`config.mk`:
```
export PLATFORM = asap7
export DESIGN_NAME = spi_cs_arbiter_flat
export DESIGN_NICKNAME = d
export VERILOG_FILES = /design/src/rtl/spi_cs_arbiter_if.sv /design/src/rtl/spi_cs_arbiter.sv /design/src/flat_wrapper.sv
export SDC_FILE = /design/constraint.sdc
export NUM_CORES = 1
export LEC_CHECK = 0
export ABC_AREA = 1
export BUFFER_PORTS_ARGS = -buffer_cell BUFx2_ASAP7_75t_R
export CAP_MARGIN = 40
export CELL_PAD_IN_SITES_DETAIL_PLACEMENT = 0
export CELL_PAD_IN_SITES_GLOBAL_PLACEMENT = 1
export CORE_UTILIZATION = 37
export CORNER = BC
export CTS_CLUSTER_DIAMETER = 20
export CTS_CLUSTER_SIZE = 30
export DETAILED_ROUTE_END_ITERATION = 16
export MAX_ROUTING_LAYER = M5
export PLACE_DENSITY = 0.85
export SLEW_MARGIN = 5
export SYNTH_ARGS = -nofsm -noshare
export SYNTH_HDL_FRONTEND = slang
export SYNTH_SLANG_ARGS = --single-unit
export TNS_END_PERCENT = 1
```
`constraint.sdc`:
```
# times in ps, capacitances in fF
create_clock -name i_Clk -period 180 [get_ports i_Clk]
set_clock_uncertainty 20 [all_clocks]
set_input_delay 36 -clock i_Clk [delete_from_list [all_inputs] [get_ports i_Clk]]
set_output_delay 36 -clock i_Clk [all_outputs]
set_load 0.5 [all_outputs]
```
`src/rtl/spi_cs_arbiter_if.sv`:
```
// Bundle of requester-side and SPI-master-side signals for spi_cs_arbiter.
// Signal names keep the arbiter's point of view: i_* flow into it, o_* flow out of it.
//
// Handshake: a requester may pulse i_Req_DV[r] for one cycle only while
// o_Req_Ready[r] is high. Ready then drops until the byte's RX has come back.
// o_SPI_TX_DV is a one-cycle strobe issued only while the master reported
// i_SPI_TX_Ready. i_SPI_RX_DV and o_Req_RX_DV are one-cycle valids with no
// back-pressure.
interface spi_cs_arbiter_if #(
  parameter int CNT_W = 2
);
  logic [1:0]         i_Req;
  logic [2*CNT_W-1:0] i_Req_Count;
  logic [15:0]        i_Req_Byte;
  logic [1:0]         i_Req_DV;
  logic [1:0]         o_Grant;
  logic [1:0]         o_Req_Ready;
  logic [1:0]         o_Req_RX_DV;
  logic [7:0]         o_Req_RX_Byte;
  logic [1:0]         o_Req_Done;
  logic [CNT_W-1:0]   o_SPI_TX_Count;
  logic [7:0]         o_SPI_TX_Byte;
  logic               o_SPI_TX_DV;
  logic               i_SPI_TX_Ready;
  logic               i_SPI_RX_DV;
  logic [7:0]         i_SPI_RX_Byte;

  modport slave (
    input  i_Req, i_Req_Count, i_Req_Byte, i_Req_DV,
    input  i_SPI_TX_Ready, i_SPI_RX_DV, i_SPI_RX_Byte,
    output o_Grant, o_Req_Ready, o_Req_RX_DV, o_Req_RX_Byte, o_Req_Done,
    output o_SPI_TX_Count, o_SPI_TX_Byte, o_SPI_TX_DV
  );

  modport master (
    output i_Req, i_Req_Count, i_Req_Byte, i_Req_DV,
    output i_SPI_TX_Ready, i_SPI_RX_DV, i_SPI_RX_Byte,
    input  o_Grant, o_Req_Ready, o_Req_RX_DV, o_Req_RX_Byte, o_Req_Done,
    input  o_SPI_TX_Count, o_SPI_TX_Byte, o_SPI_TX_DV
  );
endinterface

```
`src/rtl/spi_cs_arbiter.sv`:
```
// Two-requester arbiter in front of one single-CS SPI master: grants a whole
// CS transaction to one requester, forwards its TX bytes and routes RX back.
module spi_cs_arbiter #(
  parameter int MAX_BYTES_PER_CS = 2,
  parameter int CNT_W            = 2,
  parameter int RELEASE_GAP      = 2
) (
  input  logic             i_Clk,
  input  logic             i_Rst_L,
  spi_cs_arbiter_if.slave  bus,
  output logic [1:0]       o_Dbg_State
);

  localparam int GAP_W = (RELEASE_GAP > 2) ? $clog2(RELEASE_GAP) : 1;
  localparam logic [GAP_W-1:0] GAP_LAST = (RELEASE_GAP > 1) ? GAP_W'(RELEASE_GAP - 1) : '0;
  localparam logic [CNT_W-1:0] MAX_CNT  = CNT_W'(MAX_BYTES_PER_CS);

  typedef enum logic [1:0] {
    S_IDLE    = 2'd0,
    S_XFER    = 2'd1,
    S_RELEASE = 2'd2
  } state_t;

  state_t           state_q, state_d;
  logic             ptr_q, ptr_d;
  logic             sel_q, sel_d;
  logic [CNT_W-1:0] cnt_q, cnt_d;
  logic [CNT_W-1:0] tx_sent_q, tx_sent_d;
  logic [CNT_W-1:0] rx_cnt_q, rx_cnt_d;
  logic             pending_q, pending_d;
  logic [GAP_W-1:0] gap_q, gap_d;
  logic [1:0]       grant_q, grant_d;
  logic [1:0]       ready_q, ready_d;
  logic [1:0]       rx_dv_q, rx_dv_d;
  logic [7:0]       rx_byte_q, rx_byte_d;
  logic [1:0]       done_q, done_d;
  logic [CNT_W-1:0] tx_count_q, tx_count_d;
  logic [7:0]       tx_byte_q, tx_byte_d;
  logic             tx_dv_q, tx_dv_d;

  logic             pick;
  logic [CNT_W-1:0] raw_cnt;
  logic [CNT_W-1:0] clamp_cnt;
  logic [7:0]       g_byte;
  logic             accept;

  // Round-robin pick: the preferred requester if it asks, else the other one.
  assign pick      = bus.i_Req[ptr_q] ? ptr_q : ~ptr_q;
  assign raw_cnt   = pick ? bus.i_Req_Count[2*CNT_W-1:CNT_W] : bus.i_Req_Count[CNT_W-1:0];
  assign clamp_cnt = (raw_cnt > MAX_CNT) ? MAX_CNT : raw_cnt;
  assign g_byte    = sel_q ? bus.i_Req_Byte[15:8] : bus.i_Req_Byte[7:0];
  assign accept    = (state_q == S_XFER) && bus.i_Req_DV[sel_q] && ready_q[sel_q];

  always_comb begin
    state_d    = state_q;
    ptr_d      = ptr_q;
    sel_d      = sel_q;
    cnt_d      = cnt_q;
    tx_sent_d  = tx_sent_q;
    rx_cnt_d   = rx_cnt_q;
    pending_d  = pending_q;
    gap_d      = gap_q;
    grant_d    = grant_q;
    ready_d    = 2'b00;
    rx_dv_d    = 2'b00;
    rx_byte_d  = rx_byte_q;
    done_d     = 2'b00;
    tx_count_d = tx_count_q;
    tx_byte_d  = tx_byte_q;
    tx_dv_d    = 1'b0;

    case (state_q)
      S_IDLE: begin
        gap_d = '0;
        if (|bus.i_Req) begin
          sel_d     = pick;
          cnt_d     = clamp_cnt;
          ptr_d     = ~pick;
          tx_sent_d = '0;
          rx_cnt_d  = '0;
          pending_d = 1'b0;
          if (clamp_cnt == '0) begin
            // Empty transaction: acknowledge without touching the master.
            done_d[pick] = 1'b1;
            state_d      = S_RELEASE;
          end else begin
            grant_d       = 2'b00;
            grant_d[pick] = 1'b1;
            tx_count_d    = clamp_cnt;
            ready_d[pick] = bus.i_SPI_TX_Ready;
            state_d       = S_XFER;
          end
        end
      end

      S_XFER: begin
        if (bus.i_SPI_RX_DV) begin
          rx_dv_d[sel_q] = 1'b1;
          rx_byte_d      = bus.i_SPI_RX_Byte;
          rx_cnt_d       = rx_cnt_q + 1'b1;
          pending_d      = 1'b0;
          if (rx_cnt_d == cnt_q) begin
            done_d[sel_q] = 1'b1;
            state_d       = S_RELEASE;
          end
        end
        if (accept) begin
          tx_dv_d   = 1'b1;
          tx_byte_d = g_byte;
          tx_sent_d = tx_sent_q + 1'b1;
          pending_d = 1'b1;
        end
        // Ready is registered, so it is derived from next-cycle counters.
        ready_d[sel_q] = (state_d == S_XFER) && bus.i_SPI_TX_Ready &&
                         !pending_d && (tx_sent_d < cnt_q);
      end

      S_RELEASE: begin
        grant_d = 2'b00;
        if ((gap_q == GAP_LAST) && bus.i_SPI_TX_Ready) begin
          state_d = S_IDLE;
          gap_d   = '0;
        end else if (gap_q != GAP_LAST) begin
          gap_d = gap_q + 1'b1;
        end
      end

      default: state_d = S_IDLE;
    endcase
  end

  always_ff @(posedge i_Clk or negedge i_Rst_L) begin
    if (!i_Rst_L) begin
      state_q    <= S_IDLE;
      ptr_q      <= 1'b0;
      sel_q      <= 1'b0;
      cnt_q      <= '0;
      tx_sent_q  <= '0;
      rx_cnt_q   <= '0;
      pending_q  <= 1'b0;
      gap_q      <= '0;
      grant_q    <= 2'b00;
      ready_q    <= 2'b00;
      rx_dv_q    <= 2'b00;
      rx_byte_q  <= 8'h00;
      done_q     <= 2'b00;
      tx_count_q <= '0;
      tx_byte_q  <= 8'h00;
      tx_dv_q    <= 1'b0;
    end else begin
      state_q    <= state_d;
      ptr_q      <= ptr_d;
      sel_q      <= sel_d;
      cnt_q      <= cnt_d;
      tx_sent_q  <= tx_sent_d;
      rx_cnt_q   <= rx_cnt_d;
      pending_q  <= pending_d;
      gap_q      <= gap_d;
      grant_q    <= grant_d;
      ready_q    <= ready_d;
      rx_dv_q    <= rx_dv_d;
      rx_byte_q  <= rx_byte_d;
      done_q     <= done_d;
      tx_count_q <= tx_count_d;
      tx_byte_q  <= tx_byte_d;
      tx_dv_q    <= tx_dv_d;
    end
  end

  assign bus.o_Grant        = grant_q;
  assign bus.o_Req_Ready    = ready_q;
  assign bus.o_Req_RX_DV    = rx_dv_q;
  assign bus.o_Req_RX_Byte  = rx_byte_q;
  assign bus.o_Req_Done     = done_q;
  assign bus.o_SPI_TX_Count = tx_count_q;
  assign bus.o_SPI_TX_Byte  = tx_byte_q;
  assign bus.o_SPI_TX_DV    = tx_dv_q;
  assign o_Dbg_State        = state_q;

endmodule

```
`src/flat_wrapper.sv`:
```
// flat-port wrapper written by rule: the top's interface ports become plain ports
module spi_cs_arbiter_flat 
#(
  parameter int MAX_BYTES_PER_CS = 2,
  parameter int CNT_W            = 2,
  parameter int RELEASE_GAP      = 2
)
  (i_Clk, i_Rst_L, o_Dbg_State, bus_i_Req, bus_i_Req_Count, bus_i_Req_Byte, bus_i_Req_DV, bus_i_SPI_TX_Ready, bus_i_SPI_RX_DV, bus_i_SPI_RX_Byte, bus_o_Grant, bus_o_Req_Ready, bus_o_Req_RX_DV, bus_o_Req_RX_Byte, bus_o_Req_Done, bus_o_SPI_TX_Count, bus_o_SPI_TX_Byte, bus_o_SPI_TX_DV);
  spi_cs_arbiter_if #(.CNT_W(CNT_W)) bus_i ();
  input  logic i_Clk;
  input  logic i_Rst_L;
  output logic [1:0] o_Dbg_State;
  input wire logic [$bits(bus_i.i_Req)-1:0] bus_i_Req;
  input wire logic [$bits(bus_i.i_Req_Count)-1:0] bus_i_Req_Count;
  input wire logic [$bits(bus_i.i_Req_Byte)-1:0] bus_i_Req_Byte;
  input wire logic [$bits(bus_i.i_Req_DV)-1:0] bus_i_Req_DV;
  input wire logic [$bits(bus_i.i_SPI_TX_Ready)-1:0] bus_i_SPI_TX_Ready;
  input wire logic [$bits(bus_i.i_SPI_RX_DV)-1:0] bus_i_SPI_RX_DV;
  input wire logic [$bits(bus_i.i_SPI_RX_Byte)-1:0] bus_i_SPI_RX_Byte;
  output wire logic [$bits(bus_i.o_Grant)-1:0] bus_o_Grant;
  output wire logic [$bits(bus_i.o_Req_Ready)-1:0] bus_o_Req_Ready;
  output wire logic [$bits(bus_i.o_Req_RX_DV)-1:0] bus_o_Req_RX_DV;
  output wire logic [$bits(bus_i.o_Req_RX_Byte)-1:0] bus_o_Req_RX_Byte;
  output wire logic [$bits(bus_i.o_Req_Done)-1:0] bus_o_Req_Done;
  output wire logic [$bits(bus_i.o_SPI_TX_Count)-1:0] bus_o_SPI_TX_Count;
  output wire logic [$bits(bus_i.o_SPI_TX_Byte)-1:0] bus_o_SPI_TX_Byte;
  output wire logic [$bits(bus_i.o_SPI_TX_DV)-1:0] bus_o_SPI_TX_DV;
  assign bus_i.i_Req = bus_i_Req;
  assign bus_i.i_Req_Count = bus_i_Req_Count;
  assign bus_i.i_Req_Byte = bus_i_Req_Byte;
  assign bus_i.i_Req_DV = bus_i_Req_DV;
  assign bus_i.i_SPI_TX_Ready = bus_i_SPI_TX_Ready;
  assign bus_i.i_SPI_RX_DV = bus_i_SPI_RX_DV;
  assign bus_i.i_SPI_RX_Byte = bus_i_SPI_RX_Byte;
  assign bus_o_Grant = bus_i.o_Grant;
  assign bus_o_Req_Ready = bus_i.o_Req_Ready;
  assign bus_o_Req_RX_DV = bus_i.o_Req_RX_DV;
  assign bus_o_Req_RX_Byte = bus_i.o_Req_RX_Byte;
  assign bus_o_Req_Done = bus_i.o_Req_Done;
  assign bus_o_SPI_TX_Count = bus_i.o_SPI_TX_Count;
  assign bus_o_SPI_TX_Byte = bus_i.o_SPI_TX_Byte;
  assign bus_o_SPI_TX_DV = bus_i.o_SPI_TX_DV;
  spi_cs_arbiter #(.MAX_BYTES_PER_CS(MAX_BYTES_PER_CS), .CNT_W(CNT_W), .RELEASE_GAP(RELEASE_GAP)) u_core (.i_Clk(i_Clk), .i_Rst_L(i_Rst_L), .bus(bus_i), .o_Dbg_State(o_Dbg_State));
endmodule
```
## After elaboration in Yosys (flattened, before gate mapping)

Index checks and enable logic that the tools add are counted.

| storage, ports and cells | value |
|---|---|
| bits of input ports | 36 |
| word-level logic and storage cells | 111 |
| output and inout bits | 29 |
| flip-flop bits (word level) | 39 |

| cells by class | value |
|---|---|
| reduce and logical (&&, ||, !) cells | 22 |
| multiplexer cells | 50 |
| magnitude comparators | 7 |
| add/sub/neg operators | 3 |
| bitwise gates (word level) | 5 |
| equality and inequality tests | 8 |

Operators by type and width:

| operator | count |
|---|---|
| $mux W2 | 22 |
| $pmux W2 S2 | 5 |
| $mux W1 | 17 |
| $reduce_and A2 Y1 | 5 |
| $reduce_and A3 Y1 | 3 |
| $logic_and A1 B1 Y1 | 8 |
| $mux W8 | 1 |
| $lt A1 B2 Y1 const B | 3 |
| $pmux W2 S3 | 1 |
| $add A2 B1 Y2 const B | 2 |
| $and A2 B2 Y2 | 2 |
| $eq A2 B1 Y1 const B | 2 |
| $logic_not A2 Y1 | 2 |
| $ne A2 B1 Y1 const B | 2 |
| $ne A2 B2 Y1 const B | 2 |
| $pmux W1 S2 | 2 |
| $reduce_bool A2 Y1 | 2 |
| $not A1 Y1 | 3 |
| $demux W1 S1 | 2 |
| $eq A2 B2 Y1 | 1 |
| $eq A2 B2 Y1 const B | 1 |
| $ge A1 B1 Y1 const B | 2 |
| $gt A2 B2 Y1 const B | 1 |
| $lt A2 B2 Y1 | 1 |
| 3 further kinds | 3 |

## Depth between registers and ports, before layout

Gate-level depths: netlist of the first run.

| depth | value |
|---|---|
| depth after elaboration | 11 |
| gate-level depth with buffers | 11 |
| gate-level depth less buffers | 9 |

## Worst setup path after synthesis of the first run

OpenSTA, ideal clock, no wires.

| path | value |
|---|---|
| path kind | register to register |
| from | register u_core.ptr_q |
| to | register u_core.grant_q[0] (netlist: u_core.bus.o_Grant[0]) |
| required time | 144.7 ps |
| setup slack | -24.0 ps |
| cell stages (with the launch flop) | 11 |
| path buffers | 1 |
| library setup time | 15.3 ps |
| data arrival time | 168.7 ps |
| clock period less this slack | 204.0 ps |
| cell sequence | DFFASRHQNx1 -> NOR2x1 -> AO21x1 -> BUFx3 -> NOR2x1 -> AOI21x1 -> INVx2 -> NAND2x1 -> NOR2x1 -> NOR2x1 -> OAI21x1 |

| on the way | value |
|---|---|
| longest elaborated chain between the ends | 10 |
| elaborated cells between the ends (all ways) | 18 |
| those cells by class | order compare: 3; eq/ne: 1; mux: 10; bitwise: 1; reduce/logical: 3 |

Ends and longest elaborated chain:

| item | RTL line | source |
|---|---|---|
| from (decl) | spi_cs_arbiter.sv:25 | `logic ptr_q, ptr_d;` |
| from (signal assigned) | spi_cs_arbiter.sv:152 | `ptr_q <= ptr_d;` |
| $mux W1 (not written as such) (2 in series) | spi_cs_arbiter.sv:48 | `assign pick = bus.i_Req[ptr_q] ? ptr_q : ~ptr_q;` |
| $mux W1 * | spi_cs_arbiter.sv:48 |  |
| $lt A1 B2 Y1 (not written as such) or $ge A1 B1 Y1 (tied branches) | spi_cs_arbiter.sv:88 | `grant_d[pick] = 1'b1;` |
| $logic_and A1 B1 Y1 (not written as such) | spi_cs_arbiter.sv:88 |  |
| $mux W1 (not written as such) | spi_cs_arbiter.sv:88 |  |
| $demux W1 S1 | spi_cs_arbiter.sv:88 |  |
| $mux W2 | spi_cs_arbiter.sv:82 | `if (clamp_cnt == '0) begin` |
| $mux W2 | spi_cs_arbiter.sv:75 | `if (\|bus.i_Req) begin` |
| $pmux W2 S2 | spi_cs_arbiter.sv:72 | `case (state_q)` |
| to (signal assigned) | spi_cs_arbiter.sv:159 | `grant_q <= grant_d;` |
| to (decl) | spi_cs_arbiter.sv:32 | `logic [1:0] grant_q, grant_d;` |

Mark *: on every way between the ends. The rest lies on a longest branch, timed or not. The select of a mux whose other input is x is not followed.
A chain may end at the register's enable or synchronous reset.

## Final worst setup path of the first run

| path | value |
|---|---|
| from | register u_core.ptr_q |
| to | register u_core.tx_count_q[1] (netlist: u_core.bus.o_SPI_TX_Count[1]) |

| on the way | value |
|---|---|
| longest elaborated chain between the ends | 9 |
| elaborated cells between the ends (all ways) | 10 |
| those cells by class | order compare: 1; mux: 5; bitwise: 2; reduce/logical: 2 |

Ends and longest elaborated chain:

| item | RTL line | source |
|---|---|---|
| $mux W1 (not written as such) (2 in series) | spi_cs_arbiter.sv:48 |  |
| $mux W1 * | spi_cs_arbiter.sv:48 |  |
| $mux W2 * | spi_cs_arbiter.sv:49 | `assign raw_cnt = pick ? bus.i_Req_Count[2*CNT_W-1:CNT_W] : bus.i_Req_Count[CNT_W-1:0];` |
| $gt A2 B2 Y1 | spi_cs_arbiter.sv:50 | `assign clamp_cnt = (raw_cnt > MAX_CNT) ? MAX_CNT : raw_cnt;` |
| $mux W2 * | spi_cs_arbiter.sv:50 |  |
| $logic_not A2 Y1 | spi_cs_arbiter.sv:82 |  |
| $not A1 Y1 (no line) | n/a |  |
| $reduce_and A3 Y1 (no line) | n/a |  |
| to (signal assigned) | spi_cs_arbiter.sv:164 | `tx_count_q <= tx_count_d;` |
| to (decl) | spi_cs_arbiter.sv:37 | `logic [CNT_W-1:0] tx_count_q, tx_count_d;` |

Marks and branches as above.

==> results of run 1 <==
cell families (layout without fill, tap and decap cells):
group | count (synthesis) | count (layout)
compound gates | 59 | 59
xor+xnor | 3 | 3
buf+inv | 62 | 175
flops | 39 | 39
other cells | 1 | 39
simple gates | 75 | 75
synthesized netlist by cell type (all sizes together):
cell,n
AND2,14
OA211,1
NOR2,28
NAND2,16
TIEHI,1
OA21,1
NAND3,2
XNOR2,2
DFFASRHQN,39
INV,52
BUF,10
AOI21,8
AO32,5
AO21,35
AND3,12
XOR2,1
OAI21,9
NOR3,3
metrics by stage:
stage	total power, W	area, um2	setup slack (ps)	setup TNS, ps
finish	0.00182	44.6	-21.0	-254
global route	0.00189	44.6	-28.4	-389
CTS	0.00181	44.4	-19.5	-232
floorplan	0.00126	33.2	-23.7	-173
global placement	0.00156	41.3	-24.7	-231
detailed placement	0.00156	41.3	-28.6	-272
final timing paths:
check                                      startpoint                            to  cells after the start
worst max register to register           u_core.ptr_q  u_core.bus.o_SPI_TX_Count[1]                      9
max in group asynchronous                     i_Rst_L   u_core.bus.o_Req_RX_Byte[4]                      4
worst max-delay path                     u_core.ptr_q  u_core.bus.o_SPI_TX_Count[1]                      9
worst min register to register  u_core.bus.o_Grant[0]         u_core.bus.o_Grant[0]                      1
min in group asynchronous                     i_Rst_L     u_core.bus.o_Req_Ready[1]                      4
worst min-delay path               bus_i_SPI_TX_Ready         u_core.o_Dbg_State[1]                      5
per-layer routing:
| metal | global-route usage | up-vias | part of all wire |
|---|---|---|---|
| M7 | - | - | 0 |
| M6 | - | 0 | 0 |
| M5 | 0.0208 | 0 | 0.042 |
| M4 | 0.0226 | 34 | 0.099 |
| M3 | 0.126 | 126 | 0.47 |
| M2 | 0.157 | 1298 | 0.39 |
| M1 | - | 1001 | - |
state kept, by name, summed over array words and instances (netlist names), 2 cells and up:
| name | cells |
|---|---|
| u_core.rx_cnt_q | 2 |
| u_core.bus.o_Req_Ready | 2 |
| u_core.bus.o_SPI_TX_Count | 2 |
| u_core.bus.o_Req_RX_Byte | 8 |
| u_core.o_Dbg_State | 2 |
| u_core.bus.o_Req_Done | 2 |
| u_core.bus.o_Grant | 2 |
| u_core.cnt_q | 2 |
| u_core.bus.o_Req_RX_DV | 2 |
| u_core.bus.o_SPI_TX_Byte | 8 |
| u_core.tx_sent_q | 2 |
final cells by class:
| class | count | area (um2) |
|---|---|---|
| inverter | 52 | 2.48 |
| tie | 39 | 1.71 |
| sequential | 39 | 14.8 |
| clock buffer | 8 | 0.744 |
| tap | 66 | 1.92 |
| timing repair buffer | 115 | 9.20 |
| fill | 457 | 37.2 |
| multi-input combinational | 137 | 13.8 |
worst register-to-register path, stage by stage, from the launching register on:
cell and delay, ps:
DFFASRHQNx1 51, NOR2x1 10, AO21x2 25, NOR2x1 12, INVx1 11, NAND2x2 11
INVx2 6, OA21x2 23, INVx2 8, AO21x1 13
power breakdown:
group / switching [W] / internal [W] / total (W) / leakage (nW)
Clock: 0.000105 / 0.0000890 / 0.000194 / 0.533
Combinational: 0.000500 / 0.000543 / 0.00104 / 16.9
Sequential: 0.0000856 / 0.000493 / 0.000579 / 4.34
Total: 0.000690 / 0.00113 / 0.00182 / 21.8
repair_timing:
item / CTS / global route
hold buffers: 22 / 0
setup endpoints to repair: 36 / 29
resized for setup: 13 / 6
setup buffers: 2 / 0
pin swaps: 8 / 3
endpoints found under the hold margin: 40 / 0
==> metrics.yaml, run 1 <==
core.rowCount: 33
avgSynthCellArea_um2: 0.132
cp_num_buf_inv: 3
globalRouteTotalUtil: 0.0867
ys_ff_latch: 39
violations: "negative setup slack"
period_minus_slack_ps: 201
ys_types: 23
crit_arrival_ps: 210
end_kind: "flip-flop"
grt_max_degree: 21
p_per_area_nw_per_um2: 40700
vias: 2459
report.final.slew_viol_count: 0
synthSimpleGateAreaFrac: 0.222
grt_pass1_wl_um: 1080
grt_pass1_vias: 2358
crit_fanout: 5
cp-start-kind: "flip-flop"
rrSetupSlack_ps: -21
layout_commonest_cell: "BUFx2"
core_area_um2: 81.8
dp_hpwl_um: 507
final_core_util: 0.546
layout_common_cells: "BUFx2 (92), INVx1 (43), DFFASRHQNx1 (39), TIEHIx1 (39), AO21x1 (34)"
start_util: 0.385
synth_xor_area_frac: 0.0153
cp.required_ps: 189
synthAdderAreaFrac: 0
htreeDepth: 2
wl_m2_um: 254
gr-total-overflow: 0
wl_m3_um: 302
tightest_slew_ps: 71.9
area_delta_synth_final_pct: 41.7
critPathTopFamily: "compound AO/OA/AOI/OAI gates"
period_share: 1.12
synth_top_area_cell: "DFFASRHQNx1"
drt-wirelength-per-cell_um: 1.42
antenna_left: 0
seq_area_frac_synth: 0.469
gp_congestion: 0.562
dr_wl_m4_um: 64
die_h_um: 11.2
setup_viol_count_final: 24
syn_area_um2: 31.5
drive_gt1_frac: 0.408
hp-class: "primary input to flip-flop"
hold_slack_ps: 5.50
maxCapViolCount: 0
rsz0062_at_grt: "yes"
clk_latency_ps: 39
vdd_drop_max_mv: 8.49
dp_cells: 424
numClockSinks: 39
cts_root_buf: "BUFx2"
cpPeakStageDelay_ps: 51
synth_comb_area_leader: "simple AND/OR/NAND/NOR gates"
slew_headroom: 0.775
fmax_ghz: 4.97
via_per_inst: 5.39
cts_buffer_depth: 2
clk_pin_slew_ps: 27
finalWirelength_um: 648
worstSetupPathType: "flip-flop to flip-flop"
yosysTopAreaCellShare: 0.469
firstDrtPassIters: 2
layout.nets: 425
syn_inst: 239
n_antenna_cell: 0
cp_slowest_cell: "DFFASRHQNx1"
hold_viol_final: 0
dieArea_um2: 126
drt_iter0_drc: 47
outcome: "complete, but fails checks"
dieWidth_um: 11.2
synth_compound_area_frac: 0.186
path_cells: "NOR2x1 > AO21x2 > NOR2x1 > INVx1 > NAND2x2 > INVx2 > OA21x2 > INVx2 > AO21x1"
pin_count: 65
finalNonFillerCells: 456
yosysWarnings: 1
setup_ws_ps: -21.0
io_buffers: 64
synth_area_leaders: "DFFASRHQNx1 (47%), AO21x1 (9.7%), NOR2x1 (7.5%), INVx1 (6.4%), NAND2x1 (4.4%)"
drc: 0
p_leak_nw: 21.8
cts_made_buffers: 5
cts_tree: "done"
Power figures use the tool's default switching activity.
==> run 2: changes to the inputs <==
--- a/config.mk
+++ b/config.mk
@@ -7,7 +7,7 @@
 export LEC_CHECK = 0
 export ABC_AREA = 1
 export BUFFER_PORTS_ARGS = -buffer_cell BUFx2_ASAP7_75t_R
-export CAP_MARGIN = 40
+export CAP_MARGIN = 20
 export CELL_PAD_IN_SITES_DETAIL_PLACEMENT = 0
 export CELL_PAD_IN_SITES_GLOBAL_PLACEMENT = 1
 export CORE_UTILIZATION = 37
@@ -15,6 +15,7 @@
 export CTS_CLUSTER_DIAMETER = 20
 export CTS_CLUSTER_SIZE = 30
 export DETAILED_ROUTE_END_ITERATION = 16
+export HOLD_SLACK_MARGIN = 10.0
 export MAX_ROUTING_LAYER = M5
 export PLACE_DENSITY = 0.85
 export SLEW_MARGIN = 5
==> run 2 against run 1 <==
- the flow still finishes with violations (negative setup slack)
- flip-flop and latch count unchanged
- routed wire length rose by 3.5%
- global-route usage increased by 0.28 points
- first-iteration DRC count fell by 19%
- via count increased by 4.6%
- largest power group unchanged
==> metrics.yaml, run 2 (synthesized netlist as in run 1, its figures left out) <==
outcome: "complete, but fails checks"
violations: "negative setup slack"
layout.nets: 444  # +4.5%
min_from: "bus_i_Req_Count[3]"
htreeDepth: 2  # unchanged
vdd_drop_max_mv: 8.51  # +0.20%
slew_headroom: 0.777  # +0.00162
core_area_um2: 81.8  # unchanged
layout_common_cells: "BUFx2 (111), INVx1 (43), DFFASRHQNx1 (39), TIEHIx1 (39), AO21x1 (34)"
via_per_inst: 5.41  # +0.41%
hold_viol_final: 0  # unchanged
worstHoldEndpoint: "u_core.bus.o_Req_Done[1]"
pwr-share-clk: 0.106  # about the same
top_layer_used: "M5"
hp-class: "primary input to flip-flop"
cts_made_buffers: 5  # unchanged
n_antenna_cell: 0  # unchanged
dieArea_um2: 126  # unchanged
dr_wl_m4_um: 62  # -3.1%
numClockSinks: 39  # unchanged
vias: 2572  # +4.6%
cts_tree: "done"
dp_cells: 424  # unchanged
final_core_util: 0.563  # +0.0169
crit_fanout: 5  # unchanged
report.final.slew_viol_count: 0  # unchanged
rsz0062_at_grt: "yes"
grt_pass1_wl_um: 1120  # +3.3%
reg2reg_from: "u_core.ptr_q"
worstSetupPathType: "flip-flop to flip-flop"
tightest_slew_ps: 71.3  # -0.520 ps
end_kind: "flip-flop"
gp_congestion: 0.562  # unchanged
pwr-share-seq: 0.315  # -0.004
globalRouteTotalUtil: 0.0894  # +0.00275
cts_buffer_depth: 2  # unchanged
finalWirelength_um: 671  # +3.5%
wl_m2_um: 261  # +2.8%
maxCapViolCount: 0  # unchanged
grt_max_degree: 21  # unchanged
fmax_ghz: 4.98  # about the same
setup_viol_count_final: 24  # unchanged
core.rowCount: 33  # unchanged
fillers: 460  # +0.66%
finalSetupTns_ps: -253  # +1.34 ps
combPwrFrac: 0.579  # +0.005
drc: 0  # unchanged
rrSetupSlack_ps: -21  # about the same
area_delta_synth_final_pct: 46.1
period_minus_slack_ps: 201  # -0.0268 ps
timing.rr.end: "u_core.bus.o_SPI_TX_Count[1]"
clk_pin_slew_ps: 27  # about the same
antenna_left: 0  # unchanged
start_util: 0.385  # unchanged
whs_path_depth: 5  # unchanged
dp_hpwl_um: 507  # unchanged
finalNonFillerCells: 475  # +4.2%
drt_iter0_drc: 38  # -19%
p_per_area_nw_per_um2: 40000  # -1.7%
dieWidth_um: 11.2  # unchanged
pre_cts_slack_ps: -28.6  # unchanged
wl_m3_um: 319  # +5.6%
drt-wirelength-per-cell_um: 1.41  # -0.59%
clk_latency_ps: 39  # about the same
setup_ws_ps: -21.0  # +0.0268 ps
die_h_um: 11.2  # unchanged
cp.required_ps: 189  # about the same
p_leak_nw: 22.6  # +3.8%
grt_pass1_vias: 2459  # +4.3%
p_sw_frac: 0.380  # -0.000717
p_int_w: 0.00114  # +1.4%
period_share: 1.12  # about the same
layout_commonest_cell: "BUFx2"
cts_root_buf: "BUFx2"
cp-start-kind: "flip-flop"
gr-total-overflow: 0  # unchanged
io_buffers: 64  # unchanged
power_switching_w: 0.000698  # +1.1%
p_total_w: 0.00184  # +1.3%
pin_count: 65  # unchanged
crit_arrival_ps: 210  # about the same
firstDrtPassIters: 2  # unchanged
r2r_cells: 9  # unchanged
drive_gt1_frac: 0.435  # +0.0275
## run 2: changes by cell type in the layout (fill, tap and decap cells not counted)
| cell | change |
|---|---|
| BUFx2 | +19 |
## run 2: worst max-delay path, cell delays in order, from the launching register on
cell and delay [ps]:
DFFASRHQNx1 51, NOR2x1 10, AO21x2 25, NOR2x1 12, INVx1 11, NAND2x2 11
INVx2 6, OA21x2 23, INVx2 8, AO21x1 13
## run 2: routing by layer
metal,global-route usage,vias up
M7,-,-
M6,-,0
M5,0.0211,0
M4,0.0223,34
M3,0.132,126
M2,0.162,1373
M1,-,1039
## run 2: worst max-delay path by stage
stage / start / endpoint / slack, ps / cells past startpoint
final: u_core.ptr_q / u_core.bus.o_SPI_TX_Count[1] / -21 / 9
after global routing: u_core.ptr_q / u_core.bus.o_SPI_TX_Count[1] / -28 / 9
after CTS: u_core.ptr_q / u_core.bus.o_SPI_TX_Count[1] / -19 / 9
after detailed placement: u_core.ptr_q / u_core.bus.o_SPI_TX_Count[1] / -29 / 9
after global placement: bus_i_Req[1] / u_core.bus.o_SPI_TX_Count[0] / -25 / 10
after floorplan: u_core.ptr_q / u_core.bus.o_Grant[0] / -24 / 10
## run 2: final cells by class
class | instances | area [um2] | share of cell area
flip-flops and latches | 39 | 14.8 | 0.321
tie cells | 39 | 1.71 | 0.0371
repair buffers | 134 | 10.6 | 0.230
multi-input cells | 137 | 13.8 | 0.300
well taps | 66 | 1.92 | 0.0418
clock buffers | 8 | 0.744 | 0.0162
inverters | 52 | 2.48 | 0.0539
## run 2: timing repair
item	CTS	global route
hold endpoints to repair	41	3
setup endpoints to repair	36	29
hold buffers	38	3
gates cloned	0	0
pin swaps	8	3
setup buffers	2	0
gates resized for setup	13	6
## run 2: stage by stage
step,instance area [um2],hold WS (ps)
after floorplan,33.2,-0.903
final,46.0,10.5
after global placement,41.3,19.6
after CTS,45.5,10.1
after global routing,46.0,10.1
after detailed placement,41.3,18.6
## run 2: power by group through the flow
stage / combinational (W) / clock [W] / sequential, W
4_1_cts: 0.00105 / 0.000197 / 0.000580
3_3_place_gp: 0.000962 / 0 / 0.000593
6_report: 0.00107 / 0.000195 / 0.000579
5_1_grt: 0.00112 / 0.000205 / 0.000588
3_5_place_dp: 0.000969 / 0 / 0.000594
2_1_floorplan: 0.000683 / 0 / 0.000578
==> run 3: changes to the inputs <==
--- a/config.mk
+++ b/config.mk
@@ -5,7 +5,6 @@
 export SDC_FILE = /design/constraint.sdc
 export NUM_CORES = 1
 export LEC_CHECK = 0
-export ABC_AREA = 1
 export BUFFER_PORTS_ARGS = -buffer_cell BUFx2_ASAP7_75t_R
 export CAP_MARGIN = 20
 export CELL_PAD_IN_SITES_DETAIL_PLACEMENT = 0
==> constraint.sdc (replaced) <==
# times in ps, capacitances in fF
create_clock -name i_Clk -period 180 [get_ports i_Clk]
set_clock_uncertainty 20 [all_clocks]
set_input_delay 36 -clock i_Clk [delete_from_list [all_inputs] [get_ports i_Clk]]
set_output_delay 36 -clock i_Clk [all_outputs]
set_load 1 [all_outputs]
==> run 3 against run 2 <==
- the flow still finishes with violations (negative setup slack)
- design area shrank 3.4%
- power shrank 1.8%
- sequential power shrank 3.6%
- highest routed layer unchanged
- combinational power is essentially flat
- clock-buffer cell count is the same
- largest cell class unchanged
- critical path depth shrank 3
- via count shrank 3.0%
==> metrics.yaml, run 3 <==
setup_viol_count_final: 24  # unchanged
p_per_area_nw_per_um2: 40600  # +1.6%
report.final.slew_viol_count: 0  # unchanged
gr-total-overflow: 0  # unchanged
drc: 0  # unchanged
gp_congestion: 0.632  # +13%
slew_headroom: 0.831  # +0.0543
final_area_um2: 44.5  # -3.4%
start_util: 0.380  # -0.00553
violations: "negative setup slack"
cp-start-kind: "flip-flop"
clk_pin_slew_ps: 25  # -2 ps
fmax_ghz: 5.10  # +2.5%
antenna_left: 0  # unchanged
io_buffers: 64  # unchanged
area_delta_synth_final_pct: 45.0
yosysTopAreaCellShare: 0.482  # +0.0125
core_area_um2: 80.8  # -1.2%
hold_viol_final: 0  # unchanged
rsz0062_at_grt: "yes"
crit_arrival_ps: 202  # -8 ps
cts_buffer_depth: 2  # unchanged
cts_tree: "done"
core.rowCount: 33  # unchanged
grt_max_degree: 24  # +14%
grt_pass1_wl_um: 1130  # +0.72%
htreeDepth: 2  # unchanged
syn_inst: 226  # -5.4%
rrSetupSlack_ps: -16  # +5 ps
grt_use_m3: 0.148  # +0.0169
synthArstFlopShare: 1.00  # unchanged
cts_made_buffers: 5  # unchanged
yosysWarnings: 1  # unchanged
period_minus_slack_ps: 196  # -4.86 ps
cts_root_buf: "BUFx2"
pin_count: 65  # unchanged
synthAdderAreaFrac: 0  # unchanged
cpPeakStageDelay_ps: 50  # about the same
hp-class: "primary input to flip-flop"
ys_types: 30  # +30%
grt_most_used_layer: "M3"
p_total_w: 0.00181  # -1.8%
via_per_inst: 5.52  # +2.0%
synth_commonest_cells: "INVx1 (40), DFFASRHQNx1 (39), AO21x1 (32)"
synthMostInstantiatedCell: "INVx1"
numClockSinks: 39  # unchanged
setup_ws_ps: -16.1  # +4.86 ps
globalRouteTotalUtil: 0.0903  # +0.000905
seq_area_frac_synth: 0.482  # +0.0125
ys_ff_latch: 39  # unchanged
drt-wirelength-per-cell_um: 1.48  # +4.6%
vdd_drop_max_mv: 8.01  # -5.9%
drt_iter0_drc: 56  # +47%
dieArea_um2: 123  # -2.1%
cp_slowest_cell: "DFFASRHQNx1"
cp.required_ps: 186  # -3 ps
clk_latency_ps: 38  # about the same
synth_compound_area_frac: 0.210  # +0.0244
crit_fanout: 3  # -2
path_cells: "XNOR2x2 > AND3x1 > AO21x2 > AOI21x1 > AND4x1 > AO21x2"
end_kind: "flip-flop"
synthSimpleGateAreaFrac: 0.199  # -0.0231
hold_slack_ps: 11.7  # +1.21 ps
place_area_um2: 41.1  # -0.35%
grt_pass1_vias: 2584  # +5.1%
outcome: "complete, but fails checks"
use_m2: 0.144  # -0.0177
maxCapViolCount: 0  # unchanged
firstDrtPassIters: 2  # unchanged
n_antenna_cell: 0  # unchanged
syn_area_um2: 30.7  # -2.6%
avgSynthCellArea_um2: 0.136  # +3.0%
period_share: 1.09  # -0.0270
synth_comb_area_leader: "compound AO/OA/AOI/OAI gates"
finalSetupTns_ps: -163  # +89.4 ps
worstSetupPathType: "flip-flop to flip-flop"
layout_common_cells: "BUFx2 (91), INVx1 (39), DFFASRHQNx1 (39), TIEHIx1 (39), AO21x1 (30)"
tightest_slew_ps: 54.0  # -17.4 ps
die_h_um: 11.1  # -1.1%
layout.nets: 421  # -5.2%
vias: 2496  # -3.0%
synth_top_area_cell: "DFFASRHQNx1"
drive_gt1_frac: 0.521  # +0.0855
dp_hpwl_um: 512  # +0.93%
p_leak_nw: 24.1  # +6.6%
ys.flop_type: "DFFASRHQNx1"
synth_area_leaders: "DFFASRHQNx1 (48%), AO21x1 (9.1%), AND2x2 (6.6%), INVx1 (5.7%), OA21x2 (4.7%)"
grt_util_m4: 0.0204  # -0.00190
layout_commonest_cell: "BUFx2"
synth_xor_area_frac: 0.0157  # +0.000407
finalWirelength_um: 668  # -0.45%
dieWidth_um: 11.1  # -1.1%
crit_path_frequent_cell: "AO21x2"
-- run 3: final timing paths --
kind | from | to | depth (start not counted)
hold reg to reg | u_core.bus.o_Grant[1] | u_core.bus.o_Grant[1] | 2
min in group asynchronous | i_Rst_L | u_core.o_Dbg_State[1] | 5
setup reg to reg | u_core.rx_cnt_q[1] | u_core.bus.o_Req_Ready[1] | 6
max in group asynchronous | i_Rst_L | u_core.bus.o_Req_RX_Byte[0] | 5
setup / recovery | u_core.rx_cnt_q[1] | u_core.bus.o_Req_Ready[1] | 6
hold / removal | bus_i_Req_Count[3] | u_core.bus.o_SPI_TX_Count[0] | 4
-- run 3: repair_timing --
item	in CTS	in global routing
endpoints found under the hold margin	33	0
resized for setup	9	6
setup endpoints to repair	32	38
hold buffers	23	0
pin swaps	8	9
setup buffers	2	1
-- run 3: metrics by stage --
step	setup slack (ps)	utilization	cells
after floorplan	-18.3	-	264
after global placement	-12.5	0.509	418
after detailed placement	-15.6	0.509	418
after CTS	-16.6	0.547	451
after global routing	-20.1	0.550	452
final	-16.1	0.550	452
-- run 3: final cells by class --
type | instances | area [um2]
Multi-Input combinational cell | 135 | 13.3
Tie cell | 39 | 1.71
Timing Repair Buffer | 122 | 9.90
Sequential cell | 39 | 14.8
Inverter | 43 | 2.03
Fill cell | 472 | 36.4
Clock buffer | 8 | 0.787
Tap cell | 66 | 1.92
-- run 3: logic make-up after synthesis --
kind of cell / count (synthesis)
XOR/XNOR: 3
AND/OR/NAND/NOR: 67
flip-flops: 39
other: 1
AO/OA/AOI/OAI: 65
buffers and inverters: 51
-- run 3: worst max-delay path: cells and delay by family (launching register included) --
| family | cells | cell delay, ps |
|---|---|---|
| AO/OA/AOI/OAI | 3 | 48 |
| XOR/XNOR | 1 | 29 |
| flip-flops | 1 | 50 |
| AND/OR/NAND/NOR | 2 | 36 |
-- run 3: where the power goes --
| part | total, W | switching (W) | internal, W |
|---|---|---|---|
| Combinational | 0.00105 | 0.000460 | 0.000590 |
| Clock | 0.000198 | 0.000103 | 0.0000944 |
| Sequential | 0.000558 | 0.0000623 | 0.000496 |
-- run 3: per-layer routing --
layer | share of wire | wire length [um]
M3 | 0.50 | 336
M5 | 0.051 | 34
M7 | 0 | 0
M6 | 0 | 0
M2 | 0.37 | 244
M4 | 0.079 | 53
